==> src/rtl/seq_alu.sv <==
// Registered WIDTH-bit ALU with valid/ready handshakes,
// status flags and a multi-cycle shift-add multiplier.
module seq_alu #(
  parameter int WIDTH = 8
) (
  input  logic             clk,
  input  logic             rst_n,
  input  logic             in_valid,
  output logic             in_ready,
  input  logic [WIDTH-1:0] A,
  input  logic [WIDTH-1:0] B,
  input  logic [2:0]       opcode,
  output logic             out_valid,
  input  logic             out_ready,
  output logic [WIDTH-1:0] Out,
  output logic             carry,
  output logic             zero,
  output logic             overflow
);

  typedef enum logic [1:0] {
    IDLE = 2'd0,
    BUSY = 2'd1,
    DONE = 2'd2
  } state_t;

  localparam logic [2:0] OP_ADD = 3'b000;
  localparam logic [2:0] OP_SUB = 3'b001;
  localparam logic [2:0] OP_AND = 3'b010;
  localparam logic [2:0] OP_OR  = 3'b011;
  localparam logic [2:0] OP_XOR = 3'b100;
  localparam logic [2:0] OP_NOT = 3'b101;
  localparam logic [2:0] OP_MUL = 3'b110;
  localparam logic [2:0] OP_SLT = 3'b111;

  localparam int CW = $clog2(WIDTH + 1);
  localparam logic [CW-1:0] LAST = CW'(WIDTH - 1);

  state_t state, nstate;

  logic [2*WIDTH-1:0] acc;
  logic [2*WIDTH-1:0] mcand;
  logic [2*WIDTH-1:0] acc_step;
  logic [WIDTH-1:0]   mplier;
  logic [CW-1:0]      cnt;

  logic             accept;
  logic             last_step;
  logic [WIDTH:0]   sum;
  logic [WIDTH:0]   diff;
  logic [WIDTH-1:0] res;
  logic             res_c;
  logic             res_v;

  assign accept    = in_valid && in_ready;
  assign last_step = (state == BUSY) && (cnt == LAST);
  assign sum       = {1'b0, A} + {1'b0, B};
  assign diff      = {1'b0, A} - {1'b0, B};
  assign acc_step  = mplier[0] ? acc + mcand : acc;

  // single-cycle result and flags from the live operands
  always_comb begin
    res   = '0;
    res_c = 1'b0;
    res_v = 1'b0;
    unique case (opcode)
      OP_ADD: begin
        res   = sum[WIDTH-1:0];
        res_c = sum[WIDTH];
        res_v = (A[WIDTH-1] == B[WIDTH-1]) &&
                (sum[WIDTH-1] != A[WIDTH-1]);
      end
      OP_SUB: begin
        res   = diff[WIDTH-1:0];
        res_c = diff[WIDTH];
        res_v = (A[WIDTH-1] != B[WIDTH-1]) &&
                (diff[WIDTH-1] != A[WIDTH-1]);
      end
      OP_AND: res = A & B;
      OP_OR:  res = A | B;
      OP_XOR: res = A ^ B;
      OP_NOT: res = ~A;
      OP_MUL: res = '0;
      OP_SLT: res = {{(WIDTH-1){1'b0}}, diff[WIDTH]};
      default: res = '0;
    endcase
  end

  // next-state and handshake outputs
  always_comb begin
    nstate    = state;
    in_ready  = 1'b0;
    out_valid = 1'b0;
    unique case (state)
      IDLE: begin
        in_ready = 1'b1;
        if (in_valid)
          nstate = (opcode == OP_MUL) ? BUSY : DONE;
      end
      BUSY: begin
        if (last_step)
          nstate = DONE;
      end
      DONE: begin
        out_valid = 1'b1;
        if (out_ready)
          nstate = IDLE;
      end
      default: nstate = IDLE;
    endcase
  end

  // state register
  always_ff @(posedge clk or negedge rst_n) begin
    if (!rst_n)
      state <= IDLE;
    else
      state <= nstate;
  end

  // multiplier datapath: one shift-add step per BUSY cycle
  always_ff @(posedge clk or negedge rst_n) begin
    if (!rst_n) begin
      acc    <= '0;
      mcand  <= '0;
      mplier <= '0;
      cnt    <= '0;
    end else if (accept) begin
      acc    <= '0;
      mcand  <= {{WIDTH{1'b0}}, A};
      mplier <= B;
      cnt    <= '0;
    end else if (state == BUSY) begin
      acc    <= acc_step;
      mcand  <= mcand << 1;
      mplier <= mplier >> 1;
      cnt    <= cnt + 1'b1;
    end
  end

  // result and flag registers, held outside the load points
  always_ff @(posedge clk or negedge rst_n) begin
    if (!rst_n) begin
      Out      <= '0;
      carry    <= 1'b0;
      zero     <= 1'b0;
      overflow <= 1'b0;
    end else if (accept && opcode != OP_MUL) begin
      Out      <= res;
      carry    <= res_c;
      zero     <= (res == '0);
      overflow <= res_v;
    end else if (last_step) begin
      Out      <= acc_step[WIDTH-1:0];
      carry    <= |acc_step[2*WIDTH-1:WIDTH];
      zero     <= (acc_step[WIDTH-1:0] == '0);
      overflow <= 1'b0;
    end
  end

endmodule
==> config.mk <==
export PLATFORM = asap7
export DESIGN_NAME = seq_alu
export DESIGN_NICKNAME = d
export VERILOG_FILES = /design/src/rtl/seq_alu.sv
export SDC_FILE = /design/constraint.sdc
export NUM_CORES = 1
export LEC_CHECK = 0
export BUFFER_PORTS_ARGS = -buffer_cell BUFx2_ASAP7_75t_R
export CORE_MARGIN = 2.5
export CORE_UTILIZATION = 63
export CORNER = BC
export CTS_CLUSTER_SIZE = 14
export DETAILED_ROUTE_END_ITERATION = 10
export MAX_ROUTING_LAYER = M5
export PLACE_DENSITY = 0.91
export SLEW_MARGIN = 20
export SYNTH_ARGS = -nofsm -noshare
export SYNTH_HDL_FRONTEND = slang
export SYNTH_SLANG_ARGS = --single-unit
==> constraint.sdc <==
# times in ps, capacitances in fF
create_clock -name clk -period 400 [get_ports clk]
set_input_delay 80 -clock clk [delete_from_list [all_inputs] [get_ports clk]]
set_output_delay 80 -clock clk [all_outputs]
set_load 2 [all_outputs]
### After elaboration in Yosys (flattened, before gate mapping)

Index checks and enable logic that the tools add are counted.

* add/subtract/negate cells: 4
* eq/ne operators: 18
* muxes and demuxes: 27
* bitwise operators: 4
* reduce and logical (&&, ||, !) cells: 13

Operators with widths (count)
* $mux W16: 5
* $pmux W8 S8: 1
* $mux W8: 4
* $add A16 B16 Y16: 1
* $logic_not A8 Y1: 2
* $eq A3 B3 Y1 const B: 4
* $add A8 B8 Y9: 1
* $sub A8 B8 Y9: 1
* $and A8 B8 Y8: 1
* $mux W1: 8
* $mux W2: 4
* $mux W4: 2
* $not A8 Y8: 1
* $or A8 B8 Y8: 1
* $reduce_or A8 Y1: 1
* $xor A8 B8 Y8: 1
* $eq A3 B2 Y1 const B: 2
* $ne A2 B2 Y1 const B: 3
* $pmux W2 S3: 1
* $logic_and A1 B1 Y1: 5
* $add A4 B1 Y4 const B: 1
* $eq A4 B3 Y1 const B: 1
* $pmux W1 S2: 2
* $reduce_bool A2 Y1: 2
* other kinds (9): 11

* flip-flop bits (word level): 57
* input bits: 23
* output and inout bits: 13
* logic and storage cells: 75

### Depth between registers and ports, before layout

Gate-level depths: netlist (run 1).

* word-level depth: 5
* gate-level depth with buffers: 12
* mapped depth without buffers: 11

### Worst setup path after synthesis (run 1)

No wires, ideal clock.

* kind: input to register
* start: input B[0]
* end: register zero
* setup time: 15.4 ps
* arrival: 308.0 ps
* required time: 384.6 ps
* setup slack: 76.6 ps
* stages on the path: 12
* path buffers: 1
* path through: BUFx2 > NAND2x1 > INVx1 > FAx1 > INVx1 > MAJx2 > OA211x2 > OR4x1 > OR3x1 > AO211x2 > OR5x1 > AOI22x1

* word-level cells in the longest chain between the ends: 4
* elaborated cells between the ends (all ways): 8
* classes of those cells: 2 x add/sub; 2 x mux; 3 x bitwise; 1 x reduce/logical

Ends and longest elaborated chain
* from (decl): line 11 `input logic [WIDTH-1:0] B,`
* $sub A8 B8 Y9, or another cell as far along: line 58 `assign diff = {1'b0, A} - {1'b0, B};`
* $pmux W8 S8 *: line 66 `unique case (opcode)`
* $logic_not A8 Y1 *: line 151 `zero <= (res == '0);`
* $mux W1 *: line 148 `end else if (accept && opcode != OP_MUL) begin`
* to (signal assigned): line 151
* to (signal assigned): line 156 `zero <= (acc_step[WIDTH-1:0] == '0);`
* to (decl): line 17 `output logic zero,`

Mark *: on every way between the ends. The rest lies on a longest branch, timed or not.
A chain may end at the register's enable or synchronous reset.

### Worst setup path after layout (run 1)

* start: register mcand[0]
* end: register carry

* word-level cells in the longest chain between the ends: 5

Ends and longest elaborated chain
* from (decl): line 42 `logic [2*WIDTH-1:0] mcand;`
* from (signal assigned): line 130 `mcand <= {{WIDTH{1'b0}}, A};`
* from (signal assigned): line 135 `mcand <= mcand << 1;`
* $add A16 B16 Y16: line 59 `assign acc_step = mplier[0] ? acc + mcand : acc;`
* $mux W16: line 59
* $reduce_or A8 Y1: line 155 `carry <= |acc_step[2*WIDTH-1:WIDTH];`
* $mux W1: line 153 `end else if (last_step) begin`
* $mux W1: line 148
* to (signal assigned): line 150 `carry <= res_c;`
* to (signal assigned): line 155
* to (decl): line 16 `output logic carry,`

Every way passes these cells. The select of a mux whose other input is x is not followed.

==> results.yml, run 1 <==
floorplan:
  ios: 36
  fp.dieH_um: 16.8
  fp.coreArea_sq_um: 133
  start_util_pct: 65.7
  die_x_um: 16.8
  placementRows: 42
  die-area_sq_um: 281
global_route:
  m2_usage_pct: 19.8
  grt_first_pass_wirelength_mm: 3.19
  grt.overflow.total: 0
  m3_usage_pct: 16.9
  grt_max_degree: 58
  grt_pass1_vias: 6228
  grtUsagem4_pct: 3.29
  track_usage_pct: 11.1
  grt-busiest-layer: "M2"
logic_synthesis:
  ys_seq_area_share_pct: 24.8
  synth_xor_area_share_pct: 7.07
  synth_compound_area_share_pct: 32.2
  yosysTopAreaCellShare_pct: 24.8
  yosysMostFrequentCell: "INVx1"
  synthSimpleGateAreaFrac_pct: 23.5
  synthTopCellsByArea: "DFFASRHQNx1 25%, AO21x1 6.0%, OR3x1 4.3%"
  synth_common_cells: "74 x INVx1, 60 x AO21x1, 57 x DFFASRHQNx1, 51 x BUFx2, 43 x OR3x1"
  post_synth_num_cell_types: 48
  syn_area_sq_um: 87.2
  ys_ff_latch: 57
  synth_fa_ha_area_share_pct: 2.81
  syn_area_per_cell_sq_um: 0.125
  synth-main-ff-cell: "DFFASRHQNx1"
  synth_top_area_cell: "DFFASRHQNx1"
  synth_comb_area_leader: "compound AO/OA/AOI/OAI gates"
  ys_async_sr_fraction_pct: 100
  synth_cells: 699
  ys_warn_count: 1
power:
  p_total_w: 0.00116
  power.share.switching_pct: 43.6
  p_clk_share_pct: 15.2
  p_int_w: 0.000654
  p_seq_share_pct: 30.9
  ir_worst_vdd_v: 0.00407
  cellPowerDensity_nw_per_um2: 12600
  power.share.combinational_pct: 53.9
  switching_power_w: 0.000505
  leakagePower_nw: 50.5
layout:
  antenna_cells: 0
  area_growth_pct: 5.13
  nNetsFinal: 769
  final_area_sq_um: 91.7
  drive_above_1_share_pct: 31.0
  nFillCells: 663
clocking:
  cts_root_buf: "BUFx4"
  hold_buffers: 0
  cts_setup_buffers: 0
  tritoncts: "done"
  ctsResizeCount: 0
  insertion_delay_ps: 47
  cts.clk_slew.worst_paths_ps: 16
  cts.sinks: 57
  h-tree-depth: 3
  cts-buffers-inserted: 9
  clockBufferDepth: 2
critical_path:
  end_kind: "flip-flop"
  critical_path_class: "flip-flop to flip-flop"
  cp-start-kind: "flip-flop"
  cp_max_fo: 8
  reg2reg_from: "mcand[0]"
  crit_required_ps: 442
  crit_arrival_ps: 372
  rr_worst_depth: 10
  crit_path_start: "mcand[0]"
drt:
  wl_per_cell_um: 2.43
  ant_nets: 0
  drt-initial-drc-count: 269
  dr.pass1.iters: 4
  vias_per_cell: 8.57
  routed_wl_mm: 2.02
  routed-via-count: 7132
  remaining_drc_errors: 0
timing:
  max_slew_margin_pct: 37.5
  setup-tns-final_ps: 0
  hold_viol: 0
  finalCriticalPeriod_ps: 330
  finalSetupViolCount: 0
  worst_slack_ps: 70.1
  period_share_pct: 82.5
  fin_worst_skew_ps: 3.25
  worst-slew-pin-transition_ps: 200
  max_freq_mhz: 3030
  drv_slew: 0
  rsz0062_at_grt: "no"
placed_design:
  place_ws_ps: 44.9
  io_buffer_count: 35
  dp_hpwl_mm: 1.51
  place_area_sq_um: 90.0
  place.gp.congestion: 0.669
hold_path:
  hold_start: "zero"
  holdPathStages: 1
  holdCritPathClass: "flip-flop to flip-flop"
outcome:
  status: "finished clean"
run:
  max_cap_viol_count: 0
per-layer routing:
metal,vias to the layer above,wire length [um]
M7,-,0
M6,0,0
M5,0,32
M4,51,378
M3,752,985
M2,3780,625
M1,2549,-
state kept, by name, summed over array words and instances (netlist names):
register / cells
mplier: 8
state: 2
zero: 1
carry: 1
acc: 16
mcand: 16
cnt: 4
overflow: 1
Out: 8
power by group through the flow:
stage          Clock (W)  Sequential [W]  Combinational, W
2_1_floorplan          0        0.000311          0.000601
3_3_place_gp           0        0.000359          0.000608
3_5_place_dp           0        0.000361          0.000617
4_1_cts         0.000177        0.000356          0.000620
5_1_grt         0.000185        0.000364          0.000649
6_report        0.000176        0.000358          0.000625
layout make-up:
cell class	count	area, sq um	area share (%)
Clock buffer	12	1.40	1.53
Sequential cell	57	21.6	23.6
Multi-Input combinational cell	503	57.2	62.3
Inverter	74	3.24	3.53
Clock inverter	4	0.306	0.334
Tie cell	57	2.49	2.72
Timing Repair Buffer	41	3.08	3.35
Tap cell	84	2.45	2.67
metrics by stage:
stage / utilization [%] / std cells / hold slack [ps]
6_report: 69.0 / 832 / 40.4
5_1_grt: 69.0 / 832 / 41.7
4_1_cts: 69.0 / 832 / 40.2
3_5_place_dp: 67.7 / 816 / 39.9
3_3_place_gp: 67.7 / 816 / 40.3
2_1_floorplan: - / 755 / 37.2
cells by family (layout without fill, tap and decap cells):
group / Yosys count / after routing
AOI/OAI and AO/OA: 228 / 228
and+or+nand+nor: 220 / 220
buffers and inverters: 138 / 131
DFF: 57 / 57
xor gates and xnor gates: 38 / 38
adders and majority gates: 17 / 17
other: 1 / 57
placed cells by master, fill, tap and decap left out, drive strengths merged, types with 20 or more instances in the layout:
master and instances:
AO21 60, INV 78, OR2 20, DFFASRHQN 57, OR3 44, TIEHI 57, OA21 25, AND3 25
NOR2 24, AO32 28, XNOR2 25, NAND2 29, OAI21 24, AND2 38, BUF 53
worst paths after layout:
kind,end,slack (ps)
worst max-delay path,carry,70
min in group asynchronous,acc[7],69
worst min register to register,zero,40
worst min-delay path,zero,40
worst max register to register,carry,70
max in group asynchronous,mcand[14],287
worst max-delay path: stages, from the launching register on:
cell,delay (ps)
DFFASRHQNx1,66
NOR2x1,19
FAx1,24
MAJx2,28
OA221x2,39
OR4x1,35
AND5x1,21
AO21x1,19
XNOR2x1,18
OR5x1,35
OA31x2,19
(Power assumes the default switching activity.)
==> run 2: changes to the inputs <==
- clock period: 400 -> 310 ps (I/O delays scaled with it)
==> run 2 against run 1 <==
Combinational power up 37%. Wire length up 1.2%. Clock skew down 0.43 ps. Sequential power up 22%. Clock power up 47%. Sequential share of layout area down 0.70 points. Hold slack worse by 8.9 ps. Die area unchanged. First-iteration DRC count up 20%. Cell count up 3.5%. Count of clock-buffer cells in the layout up 1. Maximum frequency up 9.2%. Largest power group unchanged.
==> results.yml, run 2 (synthesis gave the netlist of run 1 again) <==
layout:
  final_area_sq_um: 94.5
  top_regs: "acc (16), mcand (16)"
  final_cells: 861
  drive_above_1_share_pct: 33.6
  antenna_cells: 0
  layout_common_cells: "74 x INVx1, 60 x AO21x1, 57 x DFFASRHQNx1, 57 x TIEHIx1, 43 x OR3x1"
  nNetsFinal: 798
  final_common_cell: "INVx1"
  area_growth_pct: 8.34
clocking:
  cts_root_buf: "BUFx4"
  clockBufferDepth: 2
  insertion_delay_ps: 47
  tritoncts: "done"
  h-tree-depth: 3
  cts.sinks: 57
  cts-buffers-inserted: 9
  cts.clk_slew.worst_paths_ps: 16
timing:
  finalSetupViolCount: 0
  hold_viol: 0
  finalCriticalPeriod_ps: 302
  max_slew_margin_pct: 38.0
  drv_slew: 0
  rsz0062_at_grt: "no"
  fin_worst_skew_ps: 2.82
  period_share_pct: 97.4
  setup-tns-final_ps: 0
  max_freq_mhz: 3310
  worst-slew-pin-transition_ps: 198
hold_path:
  holdCritPathClass: "input pin to flip-flop"
outcome:
  status: "finished clean"
global_route:
  grt.overflow.total: 0
  grt_first_pass_wirelength_mm: 3.25
  grt_max_degree: 58
  track_usage_pct: 11.2
  grt_pass1_vias: 6466
drt:
  vias_per_cell: 8.43
  routed-via-count: 7254
  routed_wl_mm: 2.05
  drt-initial-drc-count: 323
  ant_nets: 0
  wl_per_cell_um: 2.38
  remaining_drc_errors: 0
  dr.pass1.iters: 4
placed_design:
  placed_cells: 845
  place.gp.congestion: 0.678
  place_area_sq_um: 92.6
  io_buffer_count: 35
  dp_hpwl_mm: 1.54
critical_path:
  cp_max_fo: 7
  crit_required_ps: 353
  cp_slowest_stage_delay_ps: 47
  crit_path_top_delay_cell: "DFFASRHQNx1"
  critical_path_class: "flip-flop to flip-flop"
  crit_chain: "INVx1 -> FAx1 -> MAJx2 -> OA221x2 -> OR4x1 -> AND5x1 -> AO21x1 -> XNOR2x1 -> OR5x1 -> OA31x2"
  end_kind: "flip-flop"
  cp-start-kind: "flip-flop"
  crit_buf_inv: 1
  crit_arrival_ps: 345
  cp_top_family: "simple AND/OR/NAND/NOR gates"
floorplan:
  ios: 36
  die-area_sq_um: 281
  fp.coreArea_sq_um: 133
  start_util_pct: 65.7
  die_x_um: 16.8
  placementRows: 42
  fp.dieH_um: 16.8
power:
  ir_worst_vdd_v: 0.00522
  cellPowerDensity_nw_per_um2: 16400
  leakagePower_nw: 53.7
run:
  max_cap_viol_count: 0
run 2: cell types whose count changed in the layout (fill, tap and decap cells not counted):
| cell | previous run | this run |
|---|---|---|
| BUFx12 | 1 | 2 |
| BUFx8 | 1 | 2 |
| INVx3 | 3 | 2 |
| BUFx2 | 36 | 35 |
| BUFx3 | 6 | 35 |
run 2: timing repair:
item,4_1_cts,5_1_grt
setup buffers,0,0
setup endpoints to repair,0,1
hold buffers,0,0
gates resized for setup,0,0
run 2: worst register-to-register path: stages, from the launching register on:
cell	delay, ps
DFFASRHQNx1	47
INVx1	19
FAx1	23
MAJx2	28
OA221x2	39
OR4x1	35
AND5x1	21
AO21x1	19
XNOR2x1	17
OR5x1	32
OA31x2	18
run 2: worst paths after layout:
| check | from | end | slack [ps] | depth (start not counted) |
|---|---|---|---|---|
| max | mcand[1] | carry | 8 | 10 |
| min | out_ready | state[1] | 32 | 3 |
| max reg2reg | mcand[1] | carry | 8 | 10 |
| min reg2reg | zero | zero | 42 | 1 |
| max in group asynchronous | rst_n | acc[13] | 216 | 1 |
| min in group asynchronous | rst_n | overflow | 52 | 1 |
run 2: where the power goes:
| part | total, W | internal [W] | switching, W |
|---|---|---|---|
| clock | 0.000258 | 0.000146 | 0.000112 |
| sequential | 0.000435 | 0.000345 | 0.0000897 |
| combinational | 0.000856 | 0.000398 | 0.000457 |
run 2: metrics by stage:
stage	worst slack (ps)	hold slack [ps]	utilization [%]	total power [W]
finish	7.95	31.5	71.1	0.00155
global route	2.80	29.9	71.1	0.00160
CTS	8.13	30.8	71.1	0.00154
detailed placement	2.84	41.1	69.7	0.00128
global placement	7.11	40.5	69.7	0.00127
floorplan	4.60	37.2	-	0.00118
run 2: area by class of cell:
| cell class | instances | area, sq um |
|---|---|---|
| clock buffers | 13 | 1.74 |
| tie cells | 57 | 2.49 |
| inverters | 74 | 3.24 |
| repair buffers | 70 | 5.61 |
| flip-flops and latches | 57 | 21.6 |
| clock inverters | 3 | 0.233 |
| fillers | 641 | 38.4 |
| multi-input cells | 503 | 57.2 |
| well taps | 84 | 2.45 |
run 2: metal layers:
metal	GRT usage (%)	wire, um
M7	-	0
M6	-	0
M5	1.77	47
M4	2.89	352
M3	17.2	1000
M2	19.9	645
==> run 3: changes to the inputs <==
--- a/config.mk
+++ b/config.mk
@@ -6,10 +6,11 @@
 export NUM_CORES = 1
 export LEC_CHECK = 0
-export BUFFER_PORTS_ARGS = -buffer_cell BUFx2_ASAP7_75t_R
+export ABC_AREA = 0
 export CORE_MARGIN = 2.5
-export CORE_UTILIZATION = 63
+export CORE_UTILIZATION = 65
 export CORNER = BC
 export CTS_CLUSTER_SIZE = 14
 export DETAILED_ROUTE_END_ITERATION = 10
+export DONT_BUFFER_PORTS = 1
 export MAX_ROUTING_LAYER = M5
 export PLACE_DENSITY = 0.91
==> constraint.sdc (replaced) <==
# times in ps, capacitances in fF
create_clock -name clk -period 310 [get_ports clk]
set_input_delay 62 -clock clk [delete_from_list [all_inputs] [get_ports clk]]
set_output_delay 62 -clock clk [all_outputs]
set_load 5 [all_outputs]
==> run 3 against run 2 <==
Core utilization is 1.2 points lower. Combinational power down 2%. Cell count decreased by 5.0%. First-iteration DRC count down 5.3%. Critical endpoint unchanged. Register-to-register slack hardly changed. Clock power decreased by 3%.
==> results.yml, run 3 (synthesis gave the netlist of run 1 again) <==
placed_design:
  place_ws_ps: 12.1
  dp_hpwl_mm: 1.52
  place.gp.congestion: 0.658
  io_buffer_count: 0
clocking:
  h-tree-depth: 3
  cts.clk_slew.worst_paths_ps: 15
  cts.sinks: 57
  tritoncts: "done"
  insertion_delay_ps: 47
  clockBufferDepth: 2
  cts_setup_buffers: 0
  cts_root_buf: "BUFx4"
  cts-buffers-inserted: 9
drt:
  routed-via-count: 7094
  ant_nets: 0
  wl_per_cell_um: 2.51
  remaining_drc_errors: 0
  drt-initial-drc-count: 306
  routed_wl_mm: 2.05
  vias_per_cell: 8.67
  dr.pass1.iters: 4
floorplan:
  start_util_pct: 66.9
  die_x_um: 16.6
  fp.dieH_um: 16.6
  die-area_sq_um: 275
  placementRows: 42
  ios: 36
  fp.coreArea_sq_um: 130
layout:
  nFillCells: 591
  final_util_pct: 69.9
  seqCellArea_sq_um: 21.6
  nNetsFinal: 755
  drive_above_1_share_pct: 29.7
  top_regs: "acc (16), mcand (16)"
  final_common_cell: "INVx1"
  antenna_cells: 0
  layout_common_cells: "74 x INVx1, 60 x AO21x1, 57 x DFFASRHQNx1, 57 x TIEHIx1, 43 x OR3x1"
  area_growth_pct: 4.53
  multiInputGateArea_sq_um: 57.2
timing:
  fin_worst_skew_ps: 3.12
  worst-slew-pin-transition_ps: 141
  rsz0062_at_grt: "no"
  drv_slew: 0
  setup-tns-final_ps: 0
  worst_slack_ps: 9.34
  finalSetupViolCount: 0
  max_slew_margin_pct: 55.8
  max_freq_mhz: 3330
  finalCriticalPeriod_ps: 301
  hold_viol: 0
  period_share_pct: 97.0
power:
  p_int_w: 0.000852
  power.share.switching_pct: 44.1
  leakagePower_nw: 51.6
  p_total_w: 0.00152
  ir_worst_vdd_v: 0.00612
  switching_power_w: 0.000671
  p_seq_share_pct: 28.6
  cellPowerDensity_nw_per_um2: 16700
  power.share.combinational_pct: 54.9
  p_clk_share_pct: 16.5
outcome:
  status: "finished clean"
global_route:
  grt_first_pass_wirelength_mm: 3.22
  grt_max_degree: 41
  track_usage_pct: 11.3
  grt_pass1_vias: 6455
  grt.overflow.total: 0
hold_path:
  hold_start: "out_ready"
  holdCritPathClass: "input pin to flip-flop"
critical_path:
  cp_slowest_stage_delay_ps: 46
  cp-start-kind: "flip-flop"
  crit_arrival_ps: 343
  rr_endpoint: "carry"
  crit_required_ps: 353
  rr_worst_depth: 10
  crit_path_start: "mcand[1]"
  reg2reg_from: "mcand[1]"
  end_kind: "flip-flop"
  crit_chain: "INVx1 -> FAx1 -> MAJx2 -> OA221x2 -> OR4x1 -> AND5x1 -> AO21x1 -> XNOR2x1 -> OR5x1 -> OA31x2"
  r2r_slack_ps: 9
  crit_buf_inv: 1
  cp.depth: 10
  worstSetupEndpoint: "carry"
  crit_path_top_delay_cell: "DFFASRHQNx1"
  cp_max_fo: 7
  cp_top_family: "simple AND/OR/NAND/NOR gates"
  critical_path_class: "flip-flop to flip-flop"
run:
  max_cap_viol_count: 0
==> run 3: timing repair <==
item | in CTS | in global routing
hold buffers | 2 | 0
gates resized for setup | 0 | 0
endpoints found under the hold margin | 40 | 0
==> run 3: power by group through the flow <==
stage | logic, W | registers [W] | clock network (W)
4_1_cts | 0.000825 | 0.000435 | 0.000250
6_report | 0.000836 | 0.000436 | 0.000251
3_3_place_gp | 0.000804 | 0.000437 | 0
2_1_floorplan | 0.000811 | 0.000401 | 0
5_1_grt | 0.000861 | 0.000442 | 0.000259
3_5_place_dp | 0.000817 | 0.000441 | 0
==> run 3: layer usage <==
metal | global-route usage [%] | vias up | wire [um]
M1 | - | 2522 | -
M2 | 18.8 | 3812 | 623
M3 | 18.3 | 713 | 1040
M4 | 3.18 | 47 | 342
M5 | 1.71 | 0 | 49
M6 | - | 0 | 0
M7 | - | - | 0
==> run 3: cell type report <==
class                           count  share of cell area [%]
Clock inverter                      3                   0.272
Sequential cell                    57                    23.7
Tap cell                           84                    2.69
Timing Repair Buffer               27                    2.56
Multi-Input combinational cell    503                    62.7
Tie cell                           57                    2.73
Inverter                           74                    3.55
Clock buffer                       13                    1.84
==> run 3: worst register-to-register path: cells and delay by family, from the launching register on <==
kind | cells | stage delay (ps)
AOI/OAI and AO/OA | 3 | 75
xor gates and xnor gates | 1 | 17
adders and majority gates | 2 | 54
buffers and inverters | 1 | 19
DFF | 1 | 46
and+or+nand+nor | 3 | 87
==> run 3: worst min path at each step <==
stage,end,slack (ps),cells after the start
floorplan,zero,37,1
global placement,zero,39,1
detailed placement,zero,39,1
CTS,state[1],19,2
global route,state[1],17,2
finish,state[1],20,2
==> run 3: metrics by stage <==
step                      area, sq um  instances  hold slack [ps]
after floorplan                  89.7        755             37.2
after global placement           89.1        800             39.1
after detailed placement         89.1        800             38.8
after CTS                        91.2        818             18.6
after global routing             91.2        818             17.5
final                            91.2        818             19.5
